**src/rtl/fetch_unit.sv**
```systemverilog
// Instruction fetch unit: a three-state REQ/WAIT/HOLD engine with at most one outstanding memory
// request. Redirects from the branch unit override everything; stale in-flight responses are dropped.
module fetch_unit #(
    parameter int unsigned          DATA_WIDTH = 32,
    parameter logic [DATA_WIDTH-1:0] RESET_PC  = '0
) (
    input  logic                  clk_i,
    input  logic                  rst_i,
    input  logic                  redirect_i,
    input  logic [DATA_WIDTH-1:0] redirect_pc_i,
    output logic                  imem_req_o,
    output logic [DATA_WIDTH-1:0] imem_addr_o,
    input  logic                  imem_gnt_i,
    input  logic                  imem_rvalid_i,
    input  logic [DATA_WIDTH-1:0] imem_rdata_i,
    output logic                  if_valid_o,
    output logic [DATA_WIDTH-1:0] if_instr_o,
    output logic [DATA_WIDTH-1:0] if_pc_o,
    input  logic                  if_ready_i
);

    typedef enum logic [1:0] {
        S_REQ  = 2'd0,
        S_WAIT = 2'd1,
        S_HOLD = 2'd2
    } state_e;

    state_e                state_q;
    logic [DATA_WIDTH-1:0] pc_q;
    logic [DATA_WIDTH-1:0] req_pc_q;
    logic [DATA_WIDTH-1:0] instr_q;
    logic [DATA_WIDTH-1:0] if_pc_q;
    logic                  discard_q;

    logic [DATA_WIDTH-1:0] pc_inc_d;
    logic [DATA_WIDTH-1:0] redirect_tgt_d;

    assign pc_inc_d       = pc_q + DATA_WIDTH'(4);
    assign redirect_tgt_d = redirect_pc_i & ~DATA_WIDTH'(3);

    // Request is gated by reset so it is low while rst_i is held and high in the first cycle after release.
    assign imem_req_o  = (state_q == S_REQ) && !rst_i;
    assign imem_addr_o = pc_q;
    assign if_valid_o  = (state_q == S_HOLD) && !redirect_i;
    assign if_instr_o  = instr_q;
    assign if_pc_o     = if_pc_q;

    always_ff @(posedge clk_i or posedge rst_i) begin
        if (rst_i) begin
            state_q   <= S_REQ;
            pc_q      <= RESET_PC;
            req_pc_q  <= '0;
            instr_q   <= '0;
            if_pc_q   <= '0;
            discard_q <= 1'b0;
        end else begin
            unique case (state_q)
                S_REQ: begin
                    if (redirect_i) begin
                        pc_q <= redirect_tgt_d;
                        if (imem_gnt_i) begin
                            // The granted fetch is on the old path; its response must be thrown away.
                            state_q   <= S_WAIT;
                            discard_q <= 1'b1;
                        end
                    end else if (imem_gnt_i) begin
                        state_q  <= S_WAIT;
                        req_pc_q <= pc_q;
                        pc_q     <= pc_inc_d;
                    end
                end
                S_WAIT: begin
                    if (redirect_i) begin
                        pc_q <= redirect_tgt_d;
                        if (imem_rvalid_i) begin
                            state_q   <= S_REQ;
                            discard_q <= 1'b0;
                        end else begin
                            discard_q <= 1'b1;
                        end
                    end else if (imem_rvalid_i) begin
                        if (discard_q) begin
                            state_q   <= S_REQ;
                            discard_q <= 1'b0;
                        end else begin
                            state_q <= S_HOLD;
                            instr_q <= imem_rdata_i;
                            if_pc_q <= req_pc_q;
                        end
                    end
                end
                S_HOLD: begin
                    if (redirect_i) begin
                        pc_q    <= redirect_tgt_d;
                        state_q <= S_REQ;
                    end else if (if_ready_i) begin
                        state_q <= S_REQ;
                    end
                end
                default: state_q <= S_REQ;
            endcase
        end
    end

endmodule

```
**config.mk**
```make
export PLATFORM = ihp-sg13g2
export DESIGN_NAME = fetch_unit
export DESIGN_NICKNAME = d
export VERILOG_FILES = /design/src/rtl/fetch_unit.sv
export SDC_FILE = /design/constraint.sdc
export NUM_CORES = 1
export LEC_CHECK = 0
export ABC_AREA = 1
export BUFFER_PORTS_ARGS = -buffer_cell sg13g2_buf_4
export CORE_UTILIZATION = 50
export DETAILED_ROUTE_END_ITERATION = 16
export PLACE_DENSITY = 0.86
export SYNTH_ARGS = -nofsm -noshare
export SYNTH_HDL_FRONTEND = slang
export SYNTH_SLANG_ARGS = --single-unit
```
**constraint.sdc**
```tcl
create_clock -name clk_i -period 3.2 [get_ports clk_i]
set_input_delay 0 -clock clk_i [delete_from_list [all_inputs] [get_ports clk_i]]
set_output_delay 0 -clock clk_i [all_outputs]
set_load 0.005 [all_outputs]
```
==> Word level (Yosys, flattened, before mapping) <==
Index checks and enable logic that the tools add are counted.
Widths: inputs -> output; s select.
{ "totals": {"output_inout_bits": 98, "register_bits": 131, "in_bits": 70, "elab_cells": 49} }
{ "op_classes": {"addsub": 1, "eq_ne": 9, "reduce_logical": 13, "muxes": 18, "bitwise_logic": 2} }
{ "ops": {"columns": ["cell", "count"], "rows": [
  ["$mux 32", 3],
  ["$pmux 32 s2", 1],
  ["$add 32x3->32 const B", 1],
  ["$mux 2", 7],
  ["$ne 3x3->1 const B", 3],
  ["$reduce_and 3->1", 3],
  ["$reduce_and 4->1", 2],
  ["$ne 2x2->1 const B", 3],
  ["$pmux 2 s3", 1],
  ["$mux 1", 5],
  ["$reduce_bool 2->1", 2],
  ["$eq 2x1->1 const B", 1],
  ["$eq 2x2->1 const B", 1],
  ["$logic_and 1x1->1", 2],
  ["$logic_not 1->1", 2],
  ["$logic_not 2->1", 1],
  ["$ne 2x1->1 const B", 1],
  ["$not 1->1", 2],
  ["$pmux 1 s2", 1],
  ["$reduce_or 2->1", 1]
]} }

==> Longest topological paths before layout <==
Gate-level depths: netlist of the first run.
{ "depth": {"depth_word": 4, "mapped_depth": 17, "depth_no_buf": 17} }

==> Least setup slack after synthesis of the first run <==
No wires, ideal clock.
{ "synth_timing": {"kind": "flip-flop to flip-flop", "start": "register pc_q[3], in the netlist imem_addr_o[3]", "end": "register pc_q[28], in the netlist imem_addr_o[28]", "t_required_ns": 3.082, "path_slack_ns": 1.299, "n_path_buf": 0, "arrival_ns": 1.783, "setup_time_ns": 0.118, "stages_incl_launch_ff": 18, "synth_period_minus_slack_ns": 1.901, "path_cell_list": "dfrbpq_1 nand2_2 nor3_2 nand4_1 nor3_2 nand4_1 nor3_2 nand3_1 nor3_2 nand3_1 nor2_2 nand2_2 inv_2 nand2b_2 nand2_2 nand2_2 nand2_2 nand2_2"} }
{ "synth_between": {"elab_chain_cells": 4} }
{ "synth_rtl": {"columns": ["item", "line_no", "rtl"], "rows": [
  ["start: declaration", "29", "logic [DATA_WIDTH-1:0] pc_q;"],
  ["start signal: assignment", "60", "pc_q <= redirect_tgt_d;"],
  ["start signal: assignment", "69", "pc_q <= pc_inc_d;"],
  ["start signal: assignment", "74", "pc_q <= redirect_tgt_d;"],
  ["$add 32x3->32", "38", "assign pc_inc_d = pc_q + DATA_WIDTH'(4);"],
  ["$mux 32", "66", "end else if (imem_gnt_i) begin"],
  ["$mux 32", "59", "if (redirect_i) begin"],
  ["$pmux 32 s2", "57", "unique case (state_q)"]
]} }
No other way between the ends. The select of a mux whose other input is x is not followed.
A chain may end at the register's enable or synchronous reset.

==> Final worst setup path of the first run <==
Same ends and word-level chain as after synthesis.

==> results of run 1 <==
[worst register-to-register path, stage by stage (launching register included)]
cell,delay [ns]
dfrbpq_1,0.23
nand2_2,0.08
nor3_2,0.09
nand4_1,0.19
nor3_2,0.17
nand4_1,0.21
nor3_2,0.18
nand3_1,0.25
nor3_2,0.14
nand3_1,0.25
nor2_2,0.20
nand2_2,0.10
inv_2,0.05
nand2b_2,0.05
nand2_2,0.04
nand2_2,0.05
nand2_2,0.04
nand2_2,0.04
[routing by layer]
metal	global-route usage [%]	part of all wire [%]
Metal5	0	0
Metal4	0.567	4.2
Metal3	15.8	41
Metal2	30.2	55
[cells in the mapped netlist (all sizes together)]
library cell  instances
dfrbpq              125
nand2                78
o21ai                65
mux2                 62
inv                  51
buf                  29
a21oi                25
nor3                 14
a22oi                11
nor2                 11
nand3                10
nand4                 7
a21o                  6
nand2b                6
xnor2                 6
nand3b                2
tielo                 1
[power breakdown]
part	total (mW)	switching, mW	internal (mW)
sequential	3.30	0.295	3.00
clock	2.08	0.600	1.48
combinational	1.39	0.555	0.839
total	6.77	1.45	5.32
[worst max path at each step]
stage / start / endpoint / depth (start not counted)
floorplan: rst_i / discard_q / 1
CTS: imem_addr_o[3] / imem_addr_o[26] / 14
global route: imem_addr_o[3] / imem_addr_o[26] / 14
detailed placement: imem_addr_o[3] / imem_addr_o[28] / 17
global placement: imem_addr_o[3] / imem_addr_o[28] / 17
finish: imem_addr_o[3] / imem_addr_o[28] / 17
[kinds of logic after synthesis]
kind of cell              count (synthesis)  share of synthesized area, %
and+or+nand+nor                         128                          11.0
DFF                                     125                          61.1
AOI/OAI and AO/OA                       107                          10.1
buffers and inverters                    80                          5.58
muxes                                    62                          11.2
xor gates and xnor gates                  6                         0.869
other                                     1                        0.0724
[state kept, by name (all words and copies together) (netlist names)]
register / flops
state_q: 2
if_pc_o: 30
discard_q: 1
imem_addr_o: 30
req_pc_q: 30
if_instr_o: 32
[repair_timing]
item	4_1_cts	5_1_grt
hold endpoints to repair	67	0
hold buffers	67	0
setup buffers	0	0
[layout make-up]
type                            instances  area share, %
Sequential cell                       125           40.5
Multi-Input combinational cell        303           22.1
Clock buffer                           49           9.96
Timing Repair Buffer                  280           25.2
Inverter                               51           1.93
Tie cell                                4          0.192
Clock inverter                          3          0.108
[cell usage in the layout (no fill, tap or decap), types with 7 or more instances in the layout]
| cell type | Yosys | final |
|---|---|---|
| nand4_1 | 7 | 7 |
| nand2_1 | 72 | 72 |
| nor2_1 | 10 | 10 |
| a22oi_1 | 11 | 11 |
| a21oi_1 | 25 | 25 |
| mux2_1 | 62 | 62 |
| buf_16 | 0 | 16 |
| inv_1 | 45 | 48 |
| dfrbpq_1 | 125 | 125 |
| buf_4 | 1 | 161 |
| o21ai_1 | 65 | 65 |
| nand3_1 | 10 | 10 |
| nor3_2 | 7 | 7 |
| buf_1 | 25 | 52 |
| dlygate4sd3_1 | 0 | 67 |
| nor3_1 | 7 | 7 |
| buf_8 | 3 | 33 |
==> results.sh, run 1 <==
export IMPL_drt_iter0_drc=383
export IMPL_clockBufferDepth=3
export IMPL_cts_max_level=5
export IMPL_synth_top_area_share_pct=61.1
export IMPL_syn_avg_cell_area_sq_um=19.7
export IMPL_cp_arrival_ns=2.70
export IMPL_metal2_length_um=14000
export IMPL_clkSinkCount=125
export IMPL_dp_hpwl_um=16700
export IMPL_dp_cells=696
export IMPL_total_power_mw=6.77
export IMPL_synth_cell_types=25
export IMPL_ys_warn_count=1
export IMPL_grt_pass1_wl_um=39200
export IMPL_syn_area_sq_um=10000
export IMPL_detail_route_wl_per_cell_um=31.2
export IMPL_fin_skew_ns=0.00815
export IMPL_seq_area_sq_um=6120
export IMPL_crit_chain="nand2_2 -> nor3_2 -> nand4_1 -> nor3_2 -> nand4_1 -> nor3_2 -> nand3_1 -> nor3_2 -> nand3_1 -> nor2_2 -> nand2_2 -> inv_2 -> nand2b_2 -> nand2_2 -> nand2_2 -> nand2_2 -> nand2_2"
export IMPL_crit_type="reg -> reg"
export IMPL_path_delay_family="simple AND/OR/NAND/NOR gates"
export IMPL_wl_metal4_um=1060
export IMPL_postPlaceCellArea_sq_um=12500
export IMPL_num_vias=5007
export IMPL_ys_top_cells_by_area="dfrbpq_1 (61%), mux2_1 (11%), o21ai_1 (5.9%)"
export IMPL_n_antenna_cell=0
export IMPL_clk_latency_ns=0.36
export IMPL_rr_endpoint="imem_addr_o[28]"
export IMPL_post_layout_nonfiller_instances=815
export IMPL_drcViolationCount=0
export IMPL_report_final_slew_viol_count=0
export IMPL_rrSetupSlack_ns=0.75
export IMPL_drv_fanout=1
export IMPL_numCtsBuffers=49
export IMPL_crit_path_start_kind="register"
export IMPL_setup_slack_ns=0.749
export IMPL_n_tap_cell=0
export IMPL_cp_num_buf_inv=1
export IMPL_start_util_pct=50.8
export IMPL_grt_usage_pct=11.2
export IMPL_cp_slowest_cell="nand3_1"
export IMPL_setup_viol=0
export IMPL_drv_cap=0
export IMPL_fillers=690
export IMPL_area_growth_pct=50.7
export IMPL_r2r_start="imem_addr_o[3]"
export IMPL_reg2regPathDepth=17
export IMPL_grt_max_degree=17
export IMPL_drive_gt1_share_pct=28.5
export IMPL_synth_seq_cells=125
export IMPL_seq_area_frac_synth_pct=61.1
export IMPL_grt_pass1_vias=5195
export IMPL_numPortBuffers=161
export IMPL_overflow=0
export IMPL_worst_slew_pin_slew_ns=0.366
export IMPL_die_x_um=177
export IMPL_ir_drop_v=0.00655
export IMPL_rows=37
export IMPL_core_sq_um=19700
export IMPL_routed_wl_metal3_um=10400
export IMPL_vias_per_cell=6.14
export IMPL_drtPass1Iterations=4
export IMPL_violations="fanout limit"
export IMPL_dp_slack_ns=0.908
export IMPL_io_pins=168
export IMPL_clk_pin_slew_ns=0.03
export IMPL_min_period_ns=2.45
export IMPL_hold_class="in -> async"
export IMPL_critPathMaxFanout=5
export IMPL_syn_inst=509
export IMPL_hold_viol_final=0
export IMPL_fmax_ghz=0.408
export IMPL_max_slew_margin_rel_pct=85.4
export IMPL_synth_top_area_cell="dfrbpq_1"
export IMPL_stdcell_area_sq_um=15100
export IMPL_setup_tns_ns=0
export IMPL_place_congestion=0.529
export IMPL_cts_tree="done"
export IMPL_holdWs_ns=0.0199
export IMPL_final_core_util_pct=76.5
export IMPL_status="complete, but fails checks"
export IMPL_num_nets_final=884
export IMPL_ant_nets=0
export IMPL_wl_um=25500
export IMPL_multi_input_area_sq_um=3330
export IMPL_antenna_found_initial=0
export IMPL_clockRootBuffer="buf_8"
export IMPL_power_per_cell_area_nw_per_um2=448
export IMPL_post_cts_resized=0
export IMPL_die_area_sq_um=31200
export IMPL_period_share_pct=76.6
export IMPL_max_stage_delay_ns=0.25
export IMPL_worst_setup_path_end_kind="register"
export IMPL_crit_required_ns=3.45
export IMPL_cp_common_cell="nand2_2"
export IMPL_rsz0062_at_grt="no"
export IMPL_leakagePower_nw=468
export IMPL_die_height_um=177
(Power assumes the default switching activity.)
==> inputs of run 2 (changes only) <==
clock period = 2.55 ns   (was 3.2 ns; I/O delays follow)
==> results.sh, run 2 (synthesis results as in run 1) <==
export IMPL_clk_latency_ns=0.38
export IMPL_wl_metal4_um=1390
export IMPL_path_delay_family="simple AND/OR/NAND/NOR gates"
export IMPL_cp_depth=16
export IMPL_detail_route_wl_per_cell_um=31.7
export IMPL_fin_skew_ns=0.0209
export IMPL_rrSetupSlack_ns=0.25
export IMPL_critPathMaxFanout=4
export IMPL_drt_iter0_drc=320
export IMPL_max_stage_delay_ns=0.24
export IMPL_grt_usage_pct=11.3
export IMPL_cp_common_cell="nor3_2"
export IMPL_final_cell_mix="buf_4 (161), dfrbpq_1 (125), nand2_1 (72), dlygate4sd3_1 (68), o21ai_1 (65)"
export IMPL_num_vias=4954
export IMPL_drtPass1Iterations=4
export IMPL_metal2_length_um=14200
export IMPL_routed_wl_metal3_um=10400
export IMPL_numPortBuffers=161
export IMPL_place_congestion=0.519
export IMPL_cp_slowest_cell="nand3_1"
export IMPL_worst_setup_path_end_kind="register"
export IMPL_grt_pass1_wl_um=39200
export IMPL_p_comb_share_pct=20.6
export IMPL_clockBufferDepth=3
export IMPL_rows=37
export IMPL_violations="fanout limit"
export IMPL_dp_hpwl_um=17000
export IMPL_ant_nets=0
export IMPL_rr_endpoint="imem_addr_o[31]"
export IMPL_drv_cap=0
export IMPL_setup_slack_ns=0.253
export IMPL_cts_max_level=5
export IMPL_total_power_mw=8.53
export IMPL_die_x_um=177
export IMPL_clk_pin_slew_ns=0.02
export IMPL_drive_gt1_share_pct=28.5
export IMPL_drv_fanout=1
export IMPL_power_per_cell_area_nw_per_um2=563
export IMPL_leakagePower_nw=465
export IMPL_min_period_ns=2.30
export IMPL_p_clk_share_pct=30.8
export IMPL_period_share_pct=90.1
export IMPL_grt_max_degree=17
export IMPL_r2r_start="imem_addr_o[3]"
export IMPL_seqPwrFrac_pct=48.6
export IMPL_grtUsagemetal2_pct=30.8
export IMPL_setup_viol=0
export IMPL_antenna_found_initial=0
export IMPL_p_sw_share_pct=21.6
export IMPL_reg2regPathDepth=16
export IMPL_cp_arrival_ns=2.54
export IMPL_largest_reg_flops=32
export IMPL_io_pins=168
export IMPL_crit_type="reg -> reg"
export IMPL_wl_um=26100
export IMPL_hold_viol_final=0
export IMPL_holdWs_ns=0.0789
export IMPL_num_nets_final=890
export IMPL_holdPathEnd="imem_addr_o[12]"
export IMPL_drcViolationCount=0
export IMPL_worst_slew_pin_slew_ns=0.355
export IMPL_die_height_um=177
export IMPL_crit_required_ns=2.79
export IMPL_numCtsBuffers=49
export IMPL_p_int_mw=6.68
export IMPL_overflow=0
export IMPL_n_tap_cell=0
export IMPL_use_metal3_pct=15.5
export IMPL_rsz0062_at_grt="no"
export IMPL_clkSinkCount=125
export IMPL_max_slew_margin_rel_pct=85.8
export IMPL_use_metal4_pct=0.872
export IMPL_post_cts_resized=0
export IMPL_grt_pass1_vias=5067
export IMPL_crit_path_start_kind="register"
export IMPL_core_sq_um=19700
export IMPL_dp_slack_ns=0.363
export IMPL_die_area_sq_um=31200
export IMPL_hold_depth=4
export IMPL_layout_commonest_cell="buf_4"
export IMPL_setup_tns_ns=0
export IMPL_final_core_util_pct=76.8
export IMPL_report_final_slew_viol_count=0
export IMPL_clockRootBuffer="buf_8"
export IMPL_fillers=689
export IMPL_fmax_ghz=0.435
export IMPL_cts_tree="done"
export IMPL_cp_num_buf_inv=1
export IMPL_crit_chain="nand2_2 -> nor3_2 -> nand4_1 -> nor3_2 -> nand4_1 -> nor3_2 -> nand3_1 -> nor3_2 -> nand3_1 -> buf_1 -> nor3_2 -> nand2_1 -> nand2_1 -> nand3_1 -> nand2_1 -> nand2_1"
export IMPL_status="complete, but fails checks"
export IMPL_ir_drop_v=0.00982
export IMPL_start_util_pct=50.8
export IMPL_vias_per_cell=6.03
export IMPL_grt_busiest_layer="Metal2"
export IMPL_n_antenna_cell=0
export IMPL_area_growth_pct=51.3
export IMPL_p_switching_mw=1.85
export IMPL_hp_start="redirect_i"
export IMPL_hold_class="in -> reg"
## run 2: cell count changes in the layout (fill, tap and decap cells not counted), sizes merged
cell,delta
buf,+5
dlygate4sd3,+1
## run 2: how the worst max path moves through the flow
stage / endpoint / slack [ns] / startpoint
2_1_floorplan: discard_q / 0.20 / rst_i
6_report: imem_addr_o[31] / 0.25 / imem_addr_o[3]
4_1_cts: imem_addr_o[31] / 0.32 / imem_addr_o[3]
3_5_place_dp: imem_addr_o[31] / 0.36 / imem_addr_o[2]
5_1_grt: imem_addr_o[31] / 0.03 / imem_addr_o[3]
3_3_place_gp: imem_addr_o[31] / 0.42 / imem_addr_o[3]
## run 2: repair_timing
action                                  CTS  global route
endpoints found under the hold margin    68             0
setup buffers                             0             2
endpoints found under the setup margin    0             1
hold buffers                             68             0
## run 2: layout make-up
class / instances / area [sq um] / area share [%]
Inverter: 51 / 292 / 1.93
Clock inverter: 3 / 16.3 / 0.108
Clock buffer: 49 / 1500 / 9.92
Tie cell: 4 / 29.0 / 0.191
Sequential cell: 125 / 6120 / 40.4
Timing Repair Buffer: 286 / 3860 / 25.5
Multi-Input combinational cell: 303 / 3330 / 22.0
## run 2: metrics by stage
stage          area (sq um)  instances
6_report              15200        821
3_3_place_gp          12500        699
3_5_place_dp          12500        699
5_1_grt               15200        821
4_1_cts               15100        819
2_1_floorplan         10000        512
## run 2: power by group through the flow
| stage | Combinational (mW) | Sequential (mW) | Clock (mW) |
|---|---|---|---|
| floorplan | 0.664 | 4.06 | 0 |
| global placement | 1.60 | 4.09 | 0 |
| detailed placement | 1.63 | 4.14 | 0 |
| CTS | 1.73 | 4.13 | 2.63 |
| global route | 1.90 | 4.21 | 2.75 |
| finish | 1.76 | 4.14 | 2.63 |
## run 2: routing by layer
metal | share of wire [%] | vias up
Metal5 | 0.092 | -
Metal4 | 5.3 | 2
Metal3 | 40 | 177
Metal2 | 55 | 2338
Metal1 | - | 2437
## run 2: worst register-to-register path, delay by kind of cell (launching register included)
kind | cells | stage delay (ns)
simple gates | 15 | 1.81
flops | 1 | 0.21
buf+inv | 1 | 0.14
==> inputs of run 3 (changes only) <==
GPL_TIMING_DRIVEN = 0   (was default)
==> results.sh, run 3 (synthesis results as in run 1) <==
export IMPL_fmax_ghz=0.416
export IMPL_place_congestion=0.525
export IMPL_path_delay_family="simple AND/OR/NAND/NOR gates"
export IMPL_critPathMaxFanout=5
export IMPL_grt_max_degree=17
export IMPL_fin_skew_ns=0.00866
export IMPL_cts_max_level=5
export IMPL_clockRootBuffer="buf_8"
export IMPL_seq_area_sq_um=6120
export IMPL_layout_commonest_cell="buf_4"
export IMPL_area_growth_pct=53.1
export IMPL_cp_num_buf_inv=1
export IMPL_reg2regPathDepth=16
export IMPL_cp_depth=16
export IMPL_setup_tns_ns=0
export IMPL_fillers=717
export IMPL_clk_pin_slew_ns=0.03
export IMPL_worst_slew_pin_slew_ns=0.312
export IMPL_rr_endpoint="imem_addr_o[30]"
export IMPL_ir_drop_v=0.0124
export IMPL_drt_iter0_drc=392
export IMPL_cp_slowest_cell="nand3_1"
export IMPL_grt_pass1_vias=5319
export IMPL_die_height_um=177
export IMPL_rrSetupSlack_ns=0.15
export IMPL_dp_hpwl_um=18700
export IMPL_leakagePower_nw=449
export IMPL_min_period_ns=2.40
export IMPL_holdWs_ns=0.0763
export IMPL_hold_class="in -> async"
export IMPL_drcViolationCount=0
export IMPL_clkSinkCount=125
export IMPL_drv_cap=0
export IMPL_drtPass1Iterations=4
export IMPL_vias_per_cell=6.07
export IMPL_drv_fanout=1
export IMPL_r2r_start="imem_addr_o[3]"
export IMPL_wl_um=27000
export IMPL_overflow=0
export IMPL_postPlaceCellArea_sq_um=12700
export IMPL_crit_path_start_kind="register"
export IMPL_start_util_pct=50.8
export IMPL_wl_metal4_um=1860
export IMPL_rows=37
export IMPL_io_pins=168
export IMPL_routed_wl_metal3_um=11000
export IMPL_period_share_pct=94.3
export IMPL_max_slew_margin_rel_pct=87.6
export IMPL_clockBufferDepth=3
export IMPL_setup_viol=0
export IMPL_num_vias=5089
export IMPL_metal2_length_um=14100
export IMPL_core_sq_um=19700
export IMPL_worst_setup_path_end_kind="register"
export IMPL_post_layout_nonfiller_instances=839
export IMPL_crit_required_ns=2.78
export IMPL_cp_arrival_ns=2.63
export IMPL_num_nets_final=908
export IMPL_stdcell_area_sq_um=15300
export IMPL_grt_usage_pct=11.8
export IMPL_report_final_slew_viol_count=0
export IMPL_ant_nets=0
export IMPL_drive_gt1_share_pct=28.4
export IMPL_dp_cells=717
export IMPL_die_x_um=177
export IMPL_n_antenna_cell=0
export IMPL_final_cell_mix="buf_4 (162), dfrbpq_1 (125), nand2_1 (72), buf_1 (70), dlygate4sd3_1 (67)"
export IMPL_cp_common_cell="nor3_2"
export IMPL_grt_pass1_wl_um=40900
export IMPL_crit_start="imem_addr_o[3]"
export IMPL_die_area_sq_um=31200
export IMPL_antenna_found_initial=0
export IMPL_status="complete, but fails checks"
export IMPL_multi_input_area_sq_um=3330
export IMPL_violations="fanout limit"
export IMPL_largest_reg_flops=32
export IMPL_crit_chain="nand2_2 -> nor3_2 -> nand4_1 -> nor3_2 -> nand4_1 -> buf_2 -> nor3_2 -> nand3_1 -> nor3_2 -> nand3_1 -> nor2_2 -> nand2b_2 -> nand2_1 -> nand3_1 -> nand2b_1 -> o21ai_1"
export IMPL_dp_slack_ns=0.212
export IMPL_n_tap_cell=0
export IMPL_setup_slack_ns=0.146
export IMPL_rsz0062_at_grt="yes"
export IMPL_detail_route_wl_per_cell_um=32.2
export IMPL_power_per_cell_area_nw_per_um2=556
export IMPL_post_cts_resized=0
export IMPL_numPortBuffers=161
export IMPL_hold_viol_final=0
export IMPL_numCtsBuffers=49
export IMPL_crit_end="imem_addr_o[30]"
export IMPL_max_stage_delay_ns=0.24
export IMPL_crit_type="reg -> reg"
export IMPL_clk_latency_ns=0.36
export IMPL_cts_tree="done"
-- run 3: cell types whose count changed in the layout (fill, tap and decap cells not counted) --
cell	previous run	this run
buf_1	55	70
buf_4	161	162
buf_8	33	36
dlygate4sd3_1	68	67
-- run 3: metal layers --
layer / part of all wire [%] / vias to the layer above / track usage (%)
Metal2: 52 / 2414 / 30.9
Metal5: 0.15 / - / 0
Metal4: 6.9 / 4 / 1.35
Metal1: - / 2481 / -
Metal3: 41 / 190 / 16.7
-- run 3: final cells by class --
class / count / share of cell area (%)
timing repair buffer: 275 / 24.6
tie: 4 / 0.189
buffer: 29 / 1.74
clock buffer: 49 / 9.81
clock inverter: 3 / 0.106
inverter: 51 / 1.90
sequential: 125 / 39.9
multi-input combinational: 303 / 21.7
-- run 3: report_power, final --
group          internal [mW]  switching, mW  total (mW)
clock                   1.86          0.755        2.61
sequential              3.77          0.356        4.13
combinational           1.07          0.722        1.80
total                   6.70           1.83        8.53
-- run 3: worst min-delay path by stage --
stage                        startpoint            end
after floorplan                   rst_i     imem_req_o
after detailed placement          rst_i     imem_req_o
after global routing              rst_i  if_instr_o[9]
after CTS                         rst_i  if_instr_o[9]
final                             rst_i  if_instr_o[9]
after global placement    imem_rvalid_i      discard_q
-- run 3: worst min-delay path, cell delays in order --
cell and delay (ns):
buf_4 0.06, inv_1 0.09, buf_1 0.16
-- run 3: repair_timing --
item,CTS,global route
setup buffers,0,3
setup endpoints to repair,0,5
hold buffers,67,0
hold endpoints to repair,65,0
-- run 3: stage by stage --
stage | util, % | total power [mW]
after global routing | 77.7 | 8.87
after detailed placement | 64.3 | 5.80
after CTS | 77.6 | 8.50
after floorplan | - | 4.72
after global placement | 62.7 | 5.73
final | 77.7 | 8.53
